==> config.mk <==
export PLATFORM = ihp-sg13g2
export DESIGN_NAME = inst_fetch_unit
export DESIGN_NICKNAME = d
export VERILOG_FILES = /design/src/rtl/inst_fetch_unit_pkg.sv /design/src/rtl/inst_fetch_unit_fifo.sv /design/src/rtl/inst_fetch_unit.sv
export SDC_FILE = /design/constraint.sdc
export NUM_CORES = 1
export LEC_CHECK = 0
export BUFFER_PORTS_ARGS = -buffer_cell sg13g2_buf_2
export CAP_MARGIN = 30
export CORE_MARGIN = 17
export CORE_UTILIZATION = 40
export CTS_CLUSTER_DIAMETER = 100
export DETAILED_ROUTE_END_ITERATION = 8
export GPL_TIMING_DRIVEN = 0
export SYNTH_ARGS = -nofsm -noshare
export SYNTH_HDL_FRONTEND = slang
export SYNTH_SLANG_ARGS = --single-unit
export TNS_END_PERCENT = 5
==> constraint.sdc <==
create_clock -name clock -period 1.5 [get_ports clock]
set_input_delay 0.3 -clock clock [delete_from_list [all_inputs] [get_ports clock]]
set_output_delay 0.3 -clock clock [all_outputs]
set_load 0.005 [all_outputs]
==> src/rtl/inst_fetch_unit_pkg.sv <==
// Shared definitions for the instruction fetch unit.
// Contents: instruction width, HALT opcode, PC step, fetch FSM encoding,
// the fetch-entry layout at the default 16-bit PC width, and a HALT
// decode helper.
package inst_fetch_unit_pkg;

  localparam int         INSTR_W = 16;
  localparam int         PC_W    = 16;
  localparam int         PC_STEP = 2;
  localparam logic [3:0] OP_HALT = 4'b1111;

  typedef enum logic [1:0] {
    IDLE   = 2'b00,
    RUN    = 2'b01,
    HALTED = 2'b10
  } fetch_state_e;

  // Layout of one buffered entry: instruction word above its byte PC.
  typedef struct packed {
    logic [INSTR_W-1:0] instr;
    logic [PC_W-1:0]    pc;
  } fetch_entry_t;

  function automatic logic is_halt(input logic [3:0] opcode);
    return opcode == OP_HALT;
  endfunction

endpackage

==> src/rtl/inst_fetch_unit_fifo.sv <==
// fetch_fifo: synchronous shift-style FIFO whose entry 0 is always the
// head, so the head output is a plain register (no read mux on the ptr).
// Ports:
//   clock, reset_n  clock / async active-low reset
//   push_i, data_i  write one entry (ignored when full)
//   pop_i           drop the head (ignored when empty)
//   flush_i         empty the FIFO; wins over push and pop
//   head_o          head entry
//   head_vld_o      FIFO not empty
//   count_o         occupancy
module fetch_fifo #(
  parameter int  DEPTH  = 2,
  parameter int  DATA_W = 32,
  localparam int CNT_W  = $clog2(DEPTH + 1)
) (
  input  logic              clock,
  input  logic              reset_n,
  input  logic              push_i,
  input  logic [DATA_W-1:0] data_i,
  input  logic              pop_i,
  input  logic              flush_i,
  output logic [DATA_W-1:0] head_o,
  output logic              head_vld_o,
  output logic [CNT_W-1:0]  count_o
);

  logic [DEPTH-1:0][DATA_W-1:0] mem_q, mem_d;
  logic [CNT_W-1:0]             cnt_q, cnt_d;

  always_comb begin
    mem_d = mem_q;
    cnt_d = cnt_q;
    if (flush_i) begin
      cnt_d = '0;
    end else begin
      if (pop_i && cnt_q != '0) begin
        for (int i = 0; i < DEPTH - 1; i++) mem_d[i] = mem_q[i+1];
        cnt_d = cnt_q - 1'b1;
      end
      // Write lands behind whatever survives the pop this cycle.
      if (push_i && int'(cnt_d) < DEPTH) begin
        for (int i = 0; i < DEPTH; i++)
          if (CNT_W'(i) == cnt_d) mem_d[i] = data_i;
        cnt_d = cnt_d + 1'b1;
      end
    end
  end

  always_ff @(posedge clock or negedge reset_n) begin
    if (!reset_n) begin
      mem_q <= '0;
      cnt_q <= '0;
    end else begin
      mem_q <= mem_d;
      cnt_q <= cnt_d;
    end
  end

  assign head_o     = mem_q[0];
  assign head_vld_o = cnt_q != '0;
  assign count_o    = cnt_q;

endmodule

==> src/rtl/inst_fetch_unit.sv <==
// inst_fetch_unit: fetch stage for the 16-bit MIPS core. Owns the PC,
// reads a synchronous instruction ROM, buffers words in fetch_fifo and
// hands {ir, ir_pc} to decode over valid/ready.
// Ports:
//   clock, reset_n            clock / async active-low reset
//   imem_req, imem_addr       ROM read enable and word address
//   imem_data                 ROM data, valid the cycle after imem_req
//   redirect_valid/_pc        load a new PC and flush everything in flight
//   ir_valid, ir_ready        decode handshake
//   ir, ir_pc                 head instruction and its byte PC
// Optional (macro FETCH_PERF_EN):
//   perf_fetched              words pushed into the buffer (wraps)
//   perf_flushed              buffered + in-flight words dropped by redirects
module inst_fetch_unit
  import inst_fetch_unit_pkg::*;
#(
  parameter int ADDR_W     = 16,
  parameter int IMEM_AW    = 10,
  parameter int FIFO_DEPTH = 2
) (
  input  logic               clock,
  input  logic               reset_n,
  output logic               imem_req,
  output logic [IMEM_AW-1:0] imem_addr,
  input  logic [INSTR_W-1:0] imem_data,
  input  logic               redirect_valid,
  input  logic [ADDR_W-1:0]  redirect_pc,
  output logic               ir_valid,
  input  logic               ir_ready,
  output logic [INSTR_W-1:0] ir,
  output logic [ADDR_W-1:0]  ir_pc
`ifdef FETCH_PERF_EN
  ,
  output logic [15:0]        perf_fetched,
  output logic [15:0]        perf_flushed
`endif
);

  localparam int CNT_W  = $clog2(FIFO_DEPTH + 1);
  localparam int CW1    = CNT_W + 1;
  localparam int DATA_W = INSTR_W + ADDR_W;

  fetch_state_e      state_q, state_d;
  logic [ADDR_W-1:0] fetch_pc_q, fetch_pc_d;
  logic [ADDR_W-1:0] rsp_pc_q;
  logic              rsp_vld_q;
  logic              push, pop;
  logic [CNT_W-1:0]  occ;
  logic [CW1-1:0]    credit_used;
  logic [DATA_W-1:0] head;

  assign pop  = ir_valid & ir_ready;
  // A response arriving in a redirect cycle belongs to the old stream.
  assign push = rsp_vld_q & ~redirect_valid;

  // Slots already claimed once this cycle's pop retires. pop implies
  // occ >= 1, so this never underflows.
  assign credit_used = CW1'(occ) + CW1'(rsp_vld_q) - CW1'(pop);

  always_comb begin
    state_d    = state_q;
    fetch_pc_d = fetch_pc_q;
    imem_req   = (state_q == RUN) & ~redirect_valid &
                 (int'(credit_used) < FIFO_DEPTH);
    unique case (state_q)
      IDLE:    state_d = RUN;
      RUN:     if (push && is_halt(imem_data[INSTR_W-1 -: 4])) state_d = HALTED;
      HALTED:  if (redirect_valid) state_d = RUN;
      default: state_d = IDLE;
    endcase
    // Masking bit 0 (rather than slicing) keeps every redirect_pc bit used.
    if (redirect_valid)
      fetch_pc_d = redirect_pc & ~ADDR_W'(1);
    else if (imem_req)
      fetch_pc_d = fetch_pc_q + ADDR_W'(PC_STEP);
  end

  always_ff @(posedge clock or negedge reset_n) begin
    if (!reset_n) begin
      state_q    <= IDLE;
      fetch_pc_q <= '0;
      rsp_pc_q   <= '0;
      rsp_vld_q  <= 1'b0;
    end else begin
      state_q    <= state_d;
      fetch_pc_q <= fetch_pc_d;
      // imem_req is already low during a redirect, which clears it.
      rsp_vld_q  <= imem_req;
      if (imem_req) rsp_pc_q <= fetch_pc_q;
    end
  end

  assign imem_addr = fetch_pc_q[IMEM_AW:1];

  fetch_fifo #(
    .DEPTH  (FIFO_DEPTH),
    .DATA_W (DATA_W)
  ) u_fifo (
    .clock      (clock),
    .reset_n    (reset_n),
    .push_i     (push),
    .data_i     ({imem_data, rsp_pc_q}),
    .pop_i      (pop),
    .flush_i    (redirect_valid),
    .head_o     (head),
    .head_vld_o (ir_valid),
    .count_o    (occ)
  );

  assign ir    = head[DATA_W-1 -: INSTR_W];
  assign ir_pc = head[ADDR_W-1:0];

`ifdef FETCH_PERF_EN
  logic [15:0] perf_fetched_q, perf_flushed_q;

  always_ff @(posedge clock or negedge reset_n) begin
    if (!reset_n) begin
      perf_fetched_q <= '0;
      perf_flushed_q <= '0;
    end else begin
      if (push) perf_fetched_q <= perf_fetched_q + 16'd1;
      if (redirect_valid)
        perf_flushed_q <= perf_flushed_q + 16'(occ) + 16'(rsp_vld_q);
    end
  end

  assign perf_fetched = perf_fetched_q;
  assign perf_flushed = perf_flushed_q;
`endif

endmodule

======== After elaboration in Yosys (flattened, before gate mapping) ========
Cells that the tools add are included.
Widths: inputs -> output; s select.
word-level totals
  flip-flop bits (word level) ............. 101
  bits in latches ......................... 0
  bits in writable memories ............... 0
  memory bits (read-only) ................. 0
  input port bits ......................... 36
  output and inout bits ................... 44
  logic and storage cells ................. 46
  memories kept ........................... 0
operators by class
  add/sub/neg operators ................... 5
  multiply operators ...................... 0
  divide/modulo/power cells ............... 0
  $lt $le $gt $ge ......................... 2
  equal/unequal tests ..................... 6
  shifts and indexed selects .............. 0
  multiplexer cells ....................... 12
  bitwise operators ....................... 5
  reduce and logical (&&, ||, !) cells .... 9
operators with widths
  kind                   count
  $mux 32                3
  $mux 16                2
  $add 16x2->16 const B  1
  $mux 2                 6
  $pmux 2 s3             1
  $and 1x1->1            4
  $eq 4x4->1 const B     1
  $logic_not 2->1        2
  $reduce_bool 2->1      2
  $add 2x1->3            1
  $logic_and 1x1->1      3
  $lt 3x2->1 const B     1
  $reduce_and 3->1       1
  $sub 3x1->3            1
  $add 2x1->2 const B    1
  $eq 1x2->1 const A     1
  $eq 2x1->1 const B     1
  $eq 2x2->1 const B     1
  $lt 2x2->1 const B     1
  $ne 2x1->1 const B     1
  $ne 2x2->1 const B     1
  $reduce_and 2->1       1
  $sub 2x1->2 const B    1
  $not 1->1              1

======== Longest topological paths before layout ========
Gate-level depths: netlist of run 1.
  depth after elaboration ................. 9
  gate-level depth with buffers ........... 7
  depth with buffers taken out ............ 5

======== Hierarchy ========
A second synthesis of run 1 with hierarchy kept.
unflattened totals
  cells, all modules ...................... 468
  area total of the unflattened synthesis .. 8839.7 sq um
modules (own cells, without submodules)
  module           times used  cells an instance  area an instance (sq um)  seq. area each (sq um)
  fetch_fifo       1           308                5884.0                    3233.3
  inst_fetch_unit  1           160                2955.7                    1616.6

======== Worst setup path after synthesis of run 1 ========
OpenSTA, ideal clock, no wires.
  kind .................................... in2out
  start ................................... input port ir_ready
  end ..................................... output port imem_req
  arrival time ............................ 0.997 ns
  data required time ...................... 1.200 ns
  setup slack ............................. 0.203 ns
  cell stages on the path ................. 7
  buffers on the path ..................... 2
  path through ............................ nor2b_2 o21ai_1 nand3_1 nand2b_1 buf_4 buf_8 inv_1
between the ends
  cells in the longest elaborated chain, start to end .. 4
RTL lines
  what         line                   RTL
  from (decl)  inst_fetch_unit.sv:29  input logic ir_ready,
  $and 1x1->1  inst_fetch_unit.sv:52  assign pop = ir_valid & ir_ready;
  $sub 3x1->3  inst_fetch_unit.sv:58  assign credit_used = CW1'(occ) + CW1'(rsp_vld_q) - CW1'(pop);
  $lt 3x2->1   inst_fetch_unit.sv:64  (int'(credit_used) < FIFO_DEPTH);
  $and 1x1->1  inst_fetch_unit.sv:63  imem_req = (state_q == RUN) & ~redirect_valid &
  to (decl)    inst_fetch_unit.sv:23  output logic imem_req,
No other way between the ends.

======== Final worst setup path of run 1 ========
  start ................................... register u_fifo.cnt_q[0], in the netlist u_fifo.count_o[0]
  end ..................................... output port imem_req
between the ends
  cells in the longest elaborated chain, start to end .. 5
  elaborated cells on any way between the ends .. 6
  those cells by class .................... 2 x add/sub; 1 x order compare; 2 x bitwise; 1 x reduce/logical
RTL lines
  what                                                 line                        RTL
  from (decl)                                          inst_fetch_unit_fifo.sv:28  logic [CNT_W-1:0] cnt_q, cnt_d;
  from (signal assigned)                               inst_fetch_unit_fifo.sv:55  cnt_q <= cnt_d;
  branches (longest 2 deep; another with $add 2x1->3)  --
  $sub 3x1->3 (*)                                      inst_fetch_unit.sv:58
  $lt 3x2->1 (*)                                       inst_fetch_unit.sv:64
  $and 1x1->1 (*)                                      inst_fetch_unit.sv:63
Mark *: on every way between the ends.

==> impl_summary.txt, run 1 <==
----------------------------------------------------
[Clock tree]
  Clk buf depth ... 2
  CTS root buf ... buf_8
  Clock latency of the later-clocked register in the worst-skew pair ... 0.30 ns
  CTS tree ... built
  Sink Count ... 98
  Num CTS Buffers ... 17
  Reg clk slew, reported paths ... 0.03 ns
  Hold bufs inserted after CTS ... 0
  Deepest level of the CTS H-tree ... 4

[Timing]
  Final WS setup ... -0.02916 ns
  Slew of the pin with the lowest slew margin ... 0.2857 ns
  Fmax ... approximately 650 MHz
  Worst slew margin ... 88.61%
  Final worst path period need ... 1.529 ns
  Pins over their fanout limit ... 1
  Final setup viols ... 1
  Largest clock skew in the final design ... ~0.017 ns
  Unrepaired setup endpoints after global routing ... yes
  Share of the cycle needed by the critical path after routing ... 101.9%
  Final Max Tran Viols ... 0
  Smallest hold slack ... between 0.15 and 0.2 ns
  Count of final hold-check violations ... 0

[Detailed routing]
  Number of vias per cell after detailed routing ... 6.083
  ANT nets after route ... 0
  Sum of routed wire length over all layers ... 16.51 mm
  Initial detailed-routing violation count ... approximately 200
  Detailed-router iteration count before antenna repair ... 4
  Routed wire length per instance ... approximately 28 µm
  Final routed DRC violation total ... 0
  Vias after detailed routing ... 3,528

[Final layout]
  Area of the multi-input gates ... approximately 2800 µm²
  Util after Layout ... 51.10%
  Area taken by flip-flops and latches ... 4803 µm²
  Number of fill cells ... around 1.1k
  Final Instance Area ... 10,160 µm²
  Synthesis-to-finish area growth ... 24.68%
  Share of post-route cells with drive strength above 1 ... 19.14%
  Number of nets in the finished design ... 604
  Count of antenna diodes in the layout ... 0

[Placed design]
  Final Wtd Congestion ... approximately 0.5
  Count of input and output buffers ... between 70 and 80
  Post-placement worst setup slack ... -0.3512 ns
  Post-placement cell area ... 9136 µm²
  Detailed placer's ending HPWL ... 12.85 mm

[Outcome]
  Violations in the final reports ... max-fanout violations, negative setup slack
  Outcome ... finished with violations

[Global routing]
  Via count of the first global-routing pass ... 3,777
  Wire length of the first global-routing pass ... 25.86 mm
  Maximum number of pins on one net before global-route repair ... 17
  Number of antenna violations at the first check in global routing ... 0
  Total overflow reported by the global router ... 0
  Metal4 Track Usage GR ... 0.02899%
  Metal3 track demand over resource in global routing ... 11.58%
  GR peak layer ... Metal2
  Fraction of Metal2 tracks used by global routing ... a little under a fifth
  Overall Global Routing Usage ... 7.256%

[Yosys]
  Synthesized flop and latch total ... 98
  Net count after synthesis ... 457
  Area of the mapped netlist ... about 8100 µm²
  Number of different library cells in the post-synthesis netlist ... 27
  Synth warnings ... 1
  Avg Inst Size Synth ... roughly 19 µm²
  Seq/Total Area, Yosys ... between 50% and 60%
  Cell count after synthesis ... approximately 420

[Die]
  Die area ... ~31,000 µm²
  Die span in x ... between 150 and 200 µm
  Number of rows in the core area ... 37
  Effective utilization at floorplan ... 40.99%
  Die Y ... 176.7 µm
  # IOs ... 80
  Number of tap cells inserted ... 0
  Area of the core region ... 19,870 µm²

[Run]
  Max Cap Viol ... 0

[Worst setup path]
  Type of the setup path with the least slack ... reg2out
  Required time of the critical path ... 1.20 ns
  Crit path DAT ... 1.23 ns
  Slowest stage delay, CP ... roughly 0.2 ns
  Endpoint kind of the worst setup timing path ... output port
  Maximum fanout along the worst path ... 4
  Crit-path slowest cell ... dfrbpq_2
  Critical path startpoint category ... register
  Cells along the critical path ... nor2b_2, o21ai_1, nand3_1, nand2b_1, buf_8, buf_16, inv_8, buf_8
  Cell type with the highest occurrence count on the critical path ... buf_8

[Power and ir drop]
  Leakage dissipation ... 674.0 nW
  PnR Total Power ... approximately 0.0085 W
  Peak ir drop on the vdd network ... 7166 µV
  Power density relative to cell area ... 835.8 nW/µm²

[Hold path]
  Class of the tightest hold or removal check ... in2reg

----------------------------------------------------
## where the power goes
part,internal (W),switching (W)
clock,0.00162,0.000787
sequential,0.00458,0.000293
combinational,0.000691,0.000509
## repair_timing
action / 4_1_cts / 5_1_grt
endpoints found under the setup margin: 8 / 36
resized for setup: 15 / 8
setup buffers: 13 / 1
pin swaps: 2 / 3
## Yosys cell counts
cell	number	share of area, %
dfrbpq_1	98	59
and4_1	2	0.36
nand3_1	12	1.3
buf_1	65	5.8
nand2b_1	5	0.56
nor4_1	5	0.67
buf_4	1	0.18
xor2_1	5	0.89
mux2_1	48	11
or2_1	3	0.33
nor2b_1	8	0.89
nand2_1	50	4.5
and2_1	7	0.78
nand4_1	8	1.1
nor3_2	1	0.20
buf_8	1	0.29
a21oi_1	3	0.33
xnor2_1	3	0.53
o21ai_1	47	5.2
nor2_1	3	0.27
a22oi_1	33	4.4
nor2b_2	1	0.16
a21o_1	1	0.16
nand3b_1	1	0.16
inv_1	4	0.27
and3_1	1	0.16
or4_1	5	0.89
## layer usage
| metal | vias to the layer above | routed length, µm | share of wire (%) |
|---|---|---|---|
| Metal3 | 57 | 7403 | 45 |
| Metal2 | 1633 | 8864 | 54 |
| Metal1 | 1838 | - | - |
| Metal5 | - | 0 | 0 |
| Metal4 | 0 | 241 | 1.5 |
## area by class of cell
| cell class | count | area share (%) |
|---|---|---|
| Buffer | 65 | 4.806 |
| Clock buffer | 17 | 7.379 |
| Clock inverter | 14 | 0.7504 |
| Inverter | 4 | 0.3395 |
| Multi-Input combinational cell | 252 | 27.82 |
| Sequential cell | 98 | 47.29 |
| Timing Repair Buffer | 130 | 11.61 |
## cells by family (layout without fill, tap and decap cells)
family,count (synthesis),count (layout),share of synthesized area [%]
compound gates,84,84,10.12
xor+xnor,8,8,1.426
buf+inv,71,230,6.528
flops,98,98,58.95
mux,48,48,10.69
simple gates,112,112,12.28
## stage by stage
stage / cells / TNS [ns]
after global routing: 580 / -0.09263
after detailed placement: 538 / -5.077
after floorplan: 421 / 0
after global placement: 499 / -23.34
final: 580 / -0.02916
after CTS: 580 / -0.005051
## worst paths after layout
path / end / cells past startpoint / slack, ns / startpoint
max in group asynchronous: rsp_pc_q[6]$_DFFE_PN0P_ / 5 / 0.29 / reset_n
hold reg to reg: u_fifo.head_o[0]$_DFFE_PN0P_ / 1 / 0.27 / u_fifo.head_o[0]$_DFFE_PN0P_
setup / recovery: imem_req / 8 / -0.03 / u_fifo.count_o[0]$_DFF_PN0_
min in group asynchronous: u_fifo.mem_q[33]$_DFFE_PN0P_ / 2 / 0.38 / reset_n
setup reg to reg: fetch_pc_q[9]$_DFFE_PN0P_ / 13 / 0.06 / u_fifo.count_o[0]$_DFF_PN0_
hold / removal: fetch_pc_q[5]$_DFFE_PN0P_ / 3 / 0.17 / redirect_pc[5]
## sequential cells by signal, summed over array words and instances, names as in the netlist
name and flops:
fetch_pc_q 15, rsp_pc_q 15, rsp_vld_q 1, state_q 2
u_fifo.count_o 2, u_fifo.head_o 32, u_fifo.mem_q 31
## layout by cell type, fill, tap and decap left out
cell type,Yosys,routed
mux2_1,48,48
or2_1,3,3
a21o_1,1,1
o21ai_1,47,47
dfrbpq_2,0,1
and2_1,7,7
and4_1,2,2
nand4_1,8,8
inv_1,4,17
nand2_1,50,49
xor2_1,5,5
buf_16,0,17
nand2_2,0,1
nor2_1,3,3
nor2b_1,8,7
nor3_2,1,1
nand2b_1,5,4
buf_8,1,5
a21oi_1,3,3
nand2b_2,0,1
or4_1,5,5
buf_1,65,108
xnor2_1,3,3
inv_8,0,1
nand3_1,12,12
nor4_1,5,5
buf_2,0,82
nand3b_1,1,1
nor2b_2,1,2
a22oi_1,33,33
dfrbpq_1,98,97
and3_1,1,1
## critical path: cells and delay by family (launching register included)
kind                   cells  cell delay (ns)
flip-flops                 1             0.20
AND/OR/NAND/NOR            3             0.35
buffers and inverters      4             0.26
AO/OA/AOI/OAI              1             0.13
No activity file was read; power rests on OpenSTA's default activity.
==> run 2, diff against run 1 <==
- CAP_MARGIN: 30 -> 20
- CORE_UTILIZATION: 40 -> 53
- PLACE_DENSITY: not set -> 0.78
==> impl_summary.txt, run 2 (synthesized netlist as in run 1, its figures left out) <==
----------------------------------------------------
[Global routing]
  Number of antenna violations at the first check in global routing ... 0 (unchanged)
  Maximum number of pins on one net before global-route repair ... 17 (unchanged)
  Overall Global Routing Usage ... 8.924% (was 7.256%)
  Via count of the first global-routing pass ... 3,813 (was 3,777)
  Total overflow reported by the global router ... 0 (unchanged)
  Wire length of the first global-routing pass ... 25.33 mm (was 25.86 mm)

[Power and ir drop]
  Leakage dissipation ... 386.5 nW (was 674.0 nW)
  Net switching fraction of the power ... 19.13% (was 18.72%)
  PnR Total Power ... 0.007524 W (was 0.008488 W)
  Sequential Power Share ... 64.7% (was 57.5%)
  Switch Pwr ... 0.001440 W (was 0.001589 W)
  Combinational fraction of design power ... 15.6% (was 14.1%)
  Peak ir drop on the vdd network ... 14,580 µV (was 7166 µV)
  Clk pwr share ... 19.7% (was 28.4%)
  Power density relative to cell area ... 768.5 nW/µm² (was 835.8 nW/µm²)
  Cell-internal power ... 0.006084 W (was 0.006899 W)

[Hold path]
  Endpoint of the worst hold-timing path ... fetch_pc_q[2]$_DFFE_PN0P_ (was fetch_pc_q[5]$_DFFE_PN0P_)
  Worst hold path startpoint ... redirect_pc[2] (was redirect_pc[5])
  Hold Path Stages ... 3 (unchanged)
  Class of the tightest hold or removal check ... in2reg (unchanged)

[Run]
  Max Cap Viol ... 0 (unchanged)

[Detailed routing]
  Routed wire length per instance ... 27.08 µm (was 28.46 µm)
  ANT nets after route ... 0 (unchanged)
  Detail Route Metal3 WL ... 6.832 mm (was 7.403 mm)
  Metal4 Wirelength ... 679 µm (was 241 µm)
  Vias after detailed routing ... 3,609 (was 3,528)
  Detailed-router iteration count before antenna repair ... 4 (unchanged)
  Initial detailed-routing violation count ... 219 (was 201)
  Wl on Metal2 ... 8.328 mm (was 8.864 mm)
  Sum of routed wire length over all layers ... 15.84 mm (was 16.51 mm)
  Final routed DRC violation total ... 0 (unchanged)
  Number of vias per cell after detailed routing ... 6.169 (was 6.083)

[Worst setup path]
  Type of the setup path with the least slack ... reg2out (unchanged)
  Endpoint kind of the worst setup timing path ... output port (unchanged)
  Beginning of the worst register-to-register path ... u_fifo.count_o[0]$_DFF_PN0_ (unchanged)
  Cells along the critical path ... nor2b_2, o21ai_1, buf_1, nand3_1, nand2b_1, buf_8, inv_8, buf_8 (was nor2b_2, o21ai_1, nand3_1, nand2b_1, buf_8, buf_16, inv_8, buf_8)
  Cell type with the highest occurrence count on the critical path ... buf_8 (unchanged)
  Endpoint of the worst-slack reg-to-reg timing path ... u_fifo.head_o[27]$_DFFE_PN0P_ (was fetch_pc_q[9]$_DFFE_PN0P_)
  Worst Path Buf+Inv ... 4 (unchanged)
  Required time of the critical path ... 1.20 ns (about the same)
  Register-to-Register Setup Slack ... 0.11 ns (was 0.06 ns)
  Crit-path slowest cell ... dfrbpq_2 (unchanged)
  Worst Reg-to-Reg Cells ... 8 (was 13)
  Crit path DAT ... 1.21 ns (was 1.23 ns)
  Slowest stage delay, CP ... 0.19 ns (was 0.20 ns)
  Family with the most delay on the worst path ... simple AND/OR/NAND/NOR gates (unchanged)
  Maximum fanout along the worst path ... 3 (was 4)
  Critical path startpoint category ... register (unchanged)

[Timing]
  Largest clock skew in the final design ... 0.003471 ns (was 0.01745 ns)
  Slew of the pin with the lowest slew margin ... 0.2810 ns (was 0.2857 ns)
  Fmax ... 660.5 MHz (was 654.0 MHz)
  Worst slew margin ... 88.80% (was 88.61%)
  Final worst path period need ... 1.514 ns (was 1.529 ns)
  Final Max Tran Viols ... 0 (unchanged)
  Unrepaired setup endpoints after global routing ... yes (unchanged)
  Count of final hold-check violations ... 0 (unchanged)
  Final setup viols ... 1 (unchanged)
  Share of the cycle needed by the critical path after routing ... 100.9% (was 101.9%)
  Final TNS setup ... -0.01404 ns (was -0.02916 ns)
  Pins over their fanout limit ... 1 (unchanged)
  Final WS setup ... -0.01404 ns (was -0.02916 ns)

[Outcome]
  Violations in the final reports ... max-fanout violations, negative setup slack (unchanged)
  Outcome ... finished with violations (unchanged)

[Final layout]
  Number of nets in the finished design ... 609 (was 604)
  Count of antenna diodes in the layout ... 0 (unchanged)
  Most common cell after layout, fill and taps aside ... buf_1 (unchanged)
  Synthesis-to-finish area growth ... 20.20% (was 24.68%)
  Max FFs per register ... 32 (unchanged)
  Area of the multi-input gates ... 2830 µm² (was 2825 µm²)
  Most frequent cells in the layout ... buf_1, dfrbpq_1, buf_2 (unchanged)
  Share of post-route cells with drive strength above 1 ... 19.15% (was 19.14%)
  Number of fill cells ... 714 (was 1,127)
  Area taken by flip-flops and latches ... 4805 µm² (was 4803 µm²)

[Clock tree]
  Hold bufs inserted after CTS ... 0 (unchanged)
  Clock latency of the later-clocked register in the worst-skew pair ... 0.33 ns (was 0.30 ns)
  Sink Count ... 98 (unchanged)
  Clk buf depth ... 2 (unchanged)
  Num CTS Buffers ... 17 (unchanged)
  Deepest level of the CTS H-tree ... 4 (unchanged)
  Reg clk slew, reported paths ... 0.04 ns (was 0.03 ns)
  CTS root buf ... buf_4 (was buf_8)
  CTS tree ... built (unchanged)

[Die]
  Number of rows in the core area ... 32 (was 37)
  Die span in x ... 158.0 µm (was 176.7 µm)
  Effective utilization at floorplan ... 54.58% (was 40.99%)
  Number of tap cells inserted ... 0 (unchanged)
  Die area ... 24,950 µm² (was 31,220 µm²)
  # IOs ... 80 (unchanged)
  Area of the core region ... 14,920 µm² (was 19,870 µm²)
  Die Y ... 158.0 µm (was 176.7 µm)

[Placed design]
  Count of input and output buffers ... 78 (unchanged)
  Detailed placer's ending HPWL ... 11.94 mm (was 12.85 mm)
  Final Wtd Congestion ... 0.5113 (was 0.4982)

----------------------------------------------------
==> run 2: per-stage QoR <==
stage / setup slack, ns / hold WS, ns / util [%] / cells / instance area, µm²
floorplan: 0.2030 / 0.2523 / - / 421 / 8145
global placement: -0.2230 / 0.2617 / 59.33 / 499 / 8852
detailed placement: -0.3839 / 0.2676 / 61.27 / 539 / 9143
CTS: -0.03488 / 0.1169 / 65.70 / 587 / 9803
global route: -0.1260 / 0.1161 / 65.61 / 585 / 9791
finish: -0.01404 / 0.1308 / 65.61 / 585 / 9791
==> run 2: power groups by stage <==
| stage | sequential (W) | clock (W) | combinational [W] |
|---|---|---|---|
| 5_1_grt | 0.00493 | 0.00161 | 0.00131 |
| 3_5_place_dp | 0.00490 | 0 | 0.00115 |
| 3_3_place_gp | 0.00488 | 0 | 0.00109 |
| 6_report | 0.00487 | 0.00149 | 0.00117 |
| 2_1_floorplan | 0.00480 | 0 | 0.000691 |
| 4_1_cts | 0.00486 | 0.00151 | 0.00120 |
==> run 2: layer usage <==
metal | GRT usage (%) | vias up | share of wire, %
Metal4 | 0.09196 | 0 | 4.3
Metal3 | 13.59 | 118 | 43
Metal5 | 0 | - | 0
Metal1 | - | 1846 | -
Metal2 | 23.08 | 1645 | 53
==> run 2: how the worst max path moves through the flow <==
stage                           endpoint  slack (ns)                        start  cells after the start
2_1_floorplan                   imem_req        0.20                     ir_ready                      7
3_3_place_gp   fetch_pc_q[4]$_DFFE_PN0P_       -0.22                      reset_n                      1
3_5_place_dp                    imem_req       -0.38                     ir_ready                     10
4_1_cts                         imem_req       -0.03  u_fifo.count_o[0]$_DFF_PN0_                      8
5_1_grt                         imem_req       -0.13  u_fifo.count_o[0]$_DFF_PN0_                      8
6_report                        imem_req       -0.01  u_fifo.count_o[0]$_DFF_PN0_                      8
==> run 2: worst min-delay path, cell delays in order <==
cell and delay, ns:
buf_2 0.06, nand2_1 0.03, o21ai_1 0.04
==> run 2: timing repair <==
| item | in CTS | in global routing |
|---|---|---|
| pin swaps | 2 | 3 |
| setup endpoints to repair | 9 | 43 |
| resized for setup | 13 | 11 |
| setup buffers | 21 | 2 |
==> run 2: final cells by class <==
cell class | instances | area share [%]
flip-flops and latches | 98 | 49.07
clock inverters | 14 | 0.7784
plain buffers | 66 | 5.059
multi-input cells | 252 | 28.91
repair buffers | 134 | 11.82
clock buffers | 17 | 4.003
inverters | 4 | 0.3521
==> run 3, diff against run 2 <==
- ABC_AREA: not set -> 1
- PLACE_DENSITY: 0.78 -> 0.77
==> impl_summary.txt, run 3 <==
----------------------------------------------------
[Outcome]
  Outcome ... finished with violations (unchanged)
  Violations in the final reports ... max-fanout violations, negative setup slack (unchanged)

[Run]
  Max Cap Viol ... 0 (unchanged)

[Worst setup path]
  Crit path DAT ... 1.81 ns (was 1.21 ns)
  Endpoint kind of the worst setup timing path ... register (was output port)
  Maximum fanout along the worst path ... 8 (was 3)
  Type of the setup path with the least slack ... reg2reg (was reg2out)
  Register-to-Register Setup Slack ... -0.1 ns (was 0.11 ns)
  Critical path startpoint category ... register (unchanged)
  Crit-path slowest cell ... dfrbpq_2 (unchanged)
  Cells along the critical path ... xor2_1, nand2_2, o21ai_1, nor2_2, buf_1, buf_1, buf_1, buf_1, nor2_1, buf_4, buf_2, a22oi_1, o21ai_1 (was nor2b_2, o21ai_1, buf_1, nand3_1, nand2b_1, buf_8, inv_8, buf_8)
  Cell type with the highest occurrence count on the critical path ... buf_1 (was buf_8)
  Required time of the critical path ... 1.71 ns (was 1.20 ns)
  Slowest stage delay, CP ... 0.21 ns (was 0.19 ns)

[Yosys]
  Synthesized flop and latch total ... 98 (unchanged)
  Cell count after synthesis ... 502 (was 421)
  Dominant cells by area after synthesis ... dfrbpq_1, mux2_1, o21ai_1, buf_1, nand3_1 (was dfrbpq_1, mux2_1, buf_1, o21ai_1, nand2_1)
  Synth warnings ... 1 (unchanged)
  Area of the mapped netlist ... 8388 µm² (was 8145 µm²)
  Fraction of synthesized area in multiplexers ... 6.706% (was 10.69%)
  Most instantiated flip-flop cell in the synthesis netlist ... dfrbpq_1 (unchanged)
  Xor-xnor portion of the synthesized cell area ... 0.6922% (was 1.426%)
  Combinational family with the most area after synthesis ... simple AND/OR/NAND/NOR gates (unchanged)
  Post-synth top area share ... 57.24% (was 58.95%)
  Number of different library cells in the post-synthesis netlist ... 28 (was 27)
  Cell with the most instances after synthesis ... dfrbpq_1 (unchanged)
  Top cell type by total area after synthesis ... dfrbpq_1 (unchanged)
  Seq/Total Area, Yosys ... 57.24% (was 58.95%)
  Avg Inst Size Synth ... 16.71 µm² (was 19.35 µm²)
  Area fraction in compound gates after synthesis ... 10.90% (was 10.12%)
  Net count after synthesis ... 538 (was 457)
  Simple-gate area share of the yosys netlist ... 14.77% (was 12.28%)
  Top cells by instance count after synthesis ... dfrbpq_1, buf_1, o21ai_1 (was dfrbpq_1, buf_1, nand2_1)

[Timing]
  Share of the cycle needed by the critical path after routing ... 106.3% (was 100.9%)
  Final setup viols ... 13 (was 1)
  Final TNS setup ... -0.7526 ns (was -0.01404 ns)
  Final WS setup ... -0.09520 ns (was -0.01404 ns)
  Final Max Tran Viols ... 0 (unchanged)
  Fmax ... 626.9 MHz (was 660.5 MHz)
  Unrepaired setup endpoints after global routing ... yes (unchanged)
  Largest clock skew in the final design ... 0.007813 ns (was 0.003471 ns)
  Pins over their fanout limit ... 1 (unchanged)
  Count of final hold-check violations ... 0 (unchanged)
  Worst slew margin ... 90.20% (was 88.80%)
  Slew of the pin with the lowest slew margin ... 0.2457 ns (was 0.2810 ns)
  Final worst path period need ... 1.595 ns (was 1.514 ns)

[Clock tree]
  Num CTS Buffers ... 17 (unchanged)
  Clk buf depth ... 2 (unchanged)
  CTS root buf ... buf_4 (unchanged)
  Deepest level of the CTS H-tree ... 4 (unchanged)
  CTS tree ... built (unchanged)
  Sink Count ... 98 (unchanged)
  Clock latency of the later-clocked register in the worst-skew pair ... 0.34 ns (was 0.33 ns)
  Reg clk slew, reported paths ... 0.04 ns (about the same)

[Die]
  Die area ... 25,540 µm² (was 24,950 µm²)
  Die span in x ... 159.8 µm (was 158.0 µm)
  Effective utilization at floorplan ... 55.35% (was 54.58%)
  Die Y ... 159.8 µm (was 158.0 µm)
  Number of rows in the core area ... 32 (unchanged)
  # IOs ... 80 (unchanged)
  Number of tap cells inserted ... 0 (unchanged)
  Area of the core region ... 15,150 µm² (was 14,920 µm²)

[Global routing]
  Total overflow reported by the global router ... 0 (unchanged)
  Via count of the first global-routing pass ... 3,912 (was 3,813)
  Number of antenna violations at the first check in global routing ... 0 (unchanged)
  Maximum number of pins on one net before global-route repair ... 17 (unchanged)
  Overall Global Routing Usage ... 8.804% (was 8.924%)
  Wire length of the first global-routing pass ... 25.80 mm (was 25.33 mm)

[Detailed routing]
  Vias after detailed routing ... 3,879 (was 3,609)
  Final routed DRC violation total ... 0 (unchanged)
  Detailed-router iteration count before antenna repair ... 4 (unchanged)
  Routed wire length per instance ... 24.02 µm (was 27.08 µm)
  Number of vias per cell after detailed routing ... 5.781 (was 6.169)
  ANT nets after route ... 0 (unchanged)
  Sum of routed wire length over all layers ... 16.12 mm (was 15.84 mm)
  Initial detailed-routing violation count ... 268 (was 219)

[Final layout]
  Number of fill cells ... 739 (was 714)
  Final Instance Area ... 10,150 µm² (was 9791 µm²)
  Share of post-route cells with drive strength above 1 ... 19.67% (was 19.15%)
  Most common cell after layout, fill and taps aside ... buf_1 (unchanged)
  Count of antenna diodes in the layout ... 0 (unchanged)
  Max FFs per register ... 32 (unchanged)
  Most frequent cells in the layout ... buf_1, dfrbpq_1, buf_2 (unchanged)
  Util after Layout ... 67.00% (was 65.61%)
  Synthesis-to-finish area growth ... 21.05% (was 20.20%)
  Number of nets in the finished design ... 695 (was 609)

[Power and ir drop]
  Power density relative to cell area ... 897.0 nW/µm² (was 768.5 nW/µm²)
  Leakage dissipation ... 376.1 nW (was 386.5 nW)
  Peak ir drop on the vdd network ... 14,590 µV (was 14,580 µV)

[Placed design]
  Count of input and output buffers ... 77 (was 78)
  Final Wtd Congestion ... 0.4794 (was 0.5113)
  Post-placement cell area ... 9406 µm² (was 9143 µm²)
  Detailed placer's ending HPWL ... 12.27 mm (was 11.94 mm)

[Hold path]
  Class of the tightest hold or removal check ... in2reg (unchanged)

----------------------------------------------------
==> run 3: cell types whose count changed after synthesis, moves of 4 or more <==
cell / before / now
or4_1: 5 / 0
nand4_1: 8 / 1
nor2_1: 3 / 45
nand3_1: 12 / 45
nor2b_1: 8 / 1
o21ai_1: 47 / 56
nor4_1: 5 / 1
inv_1: 4 / 51
a22oi_1: 33 / 4
and2_1: 7 / 2
nand2b_1: 5 / 1
mux2_1: 48 / 31
nand2_1: 50 / 43
a21oi_1: 3 / 34
==> run 3: metal layers <==
metal	vias up	track usage (%)	routed length [µm]
Metal3	103	12.78	6635
Metal2	1752	23.77	8903
Metal5	-	0	0
Metal1	2024	-	-
Metal4	0	0	576
==> run 3: power breakdown <==
| group | switching [W] | total (W) | internal (W) |
|---|---|---|---|
| Sequential | 0.000377 | 0.00544 | 0.00506 |
| Clock | 0.000655 | 0.00149 | 0.000833 |
| Combinational | 0.00107 | 0.00218 | 0.00111 |
| Total | 0.00210 | 0.00911 | 0.00700 |
==> run 3: kinds of logic (layout without fill, tap and decap cells) <==
family / count (synthesis) / in the layout
buf+inv: 121 / 290
flops: 98 / 98
simple gates: 150 / 150
mux: 31 / 31
compound gates: 98 / 98
xor+xnor: 4 / 4
==> run 3: worst paths after layout <==
path                                                end                         start  cells past startpoint
setup reg to reg             fetch_pc_q[11]$_DFFE_PN0P_   u_fifo.count_o[0]$_DFF_PN0_                     13
max in group asynchronous  u_fifo.mem_q[54]$_DFFE_PN0P_                       reset_n                      5
hold reg to reg            u_fifo.head_o[0]$_DFFE_PN0P_  u_fifo.head_o[0]$_DFFE_PN0P_                      1
min in group asynchronous       rsp_pc_q[8]$_DFFE_PN0P_                       reset_n                      2
setup / recovery             fetch_pc_q[11]$_DFFE_PN0P_   u_fifo.count_o[0]$_DFF_PN0_                     13
hold / removal             u_fifo.mem_q[50]$_DFFE_PN0P_                  imem_data[2]                      3
==> run 3: critical path: cells and delay by family, from the launching register on <==
kind,cells,cell delay (ns)
compound gates,3,0.29
flops,1,0.21
simple gates,3,0.31
buf+inv,6,0.55
xor+xnor,1,0.13
==> run 3: final cells by class <==
class,count,area (µm²),share of cell area (%)
Sequential cell,98,4806,47.34
Clock inverter,14,76.20,0.7505
Timing Repair Buffer,139,1228,12.10
Clock buffer,17,391.9,3.860
Buffer,68,560.7,5.522
Multi-Input combinational cell,283,2801,27.59
Inverter,52,288.5,2.841
==> run 3: what timing repair did <==
item	CTS	global route
hold buffers	0	0
resized for setup	26	11
setup endpoints to repair	53	83
setup buffers	13	5
pin swaps	7	7
==> run 3: per-stage QoR <==
stage / total power, W / setup slack [ns] / hold WS (ns) / std cells
after floorplan: 0.006623 / 0.007975 / 0.2546 / 502
after global placement: 0.007330 / -0.3612 / 0.2662 / 579
after detailed placement: 0.007506 / -0.5762 / 0.2685 / 623
after CTS: 0.009113 / -0.09493 / 0.1267 / 666
after global routing: 0.009595 / -0.2042 / 0.09663 / 671
final: 0.009108 / -0.09520 / 0.1479 / 671
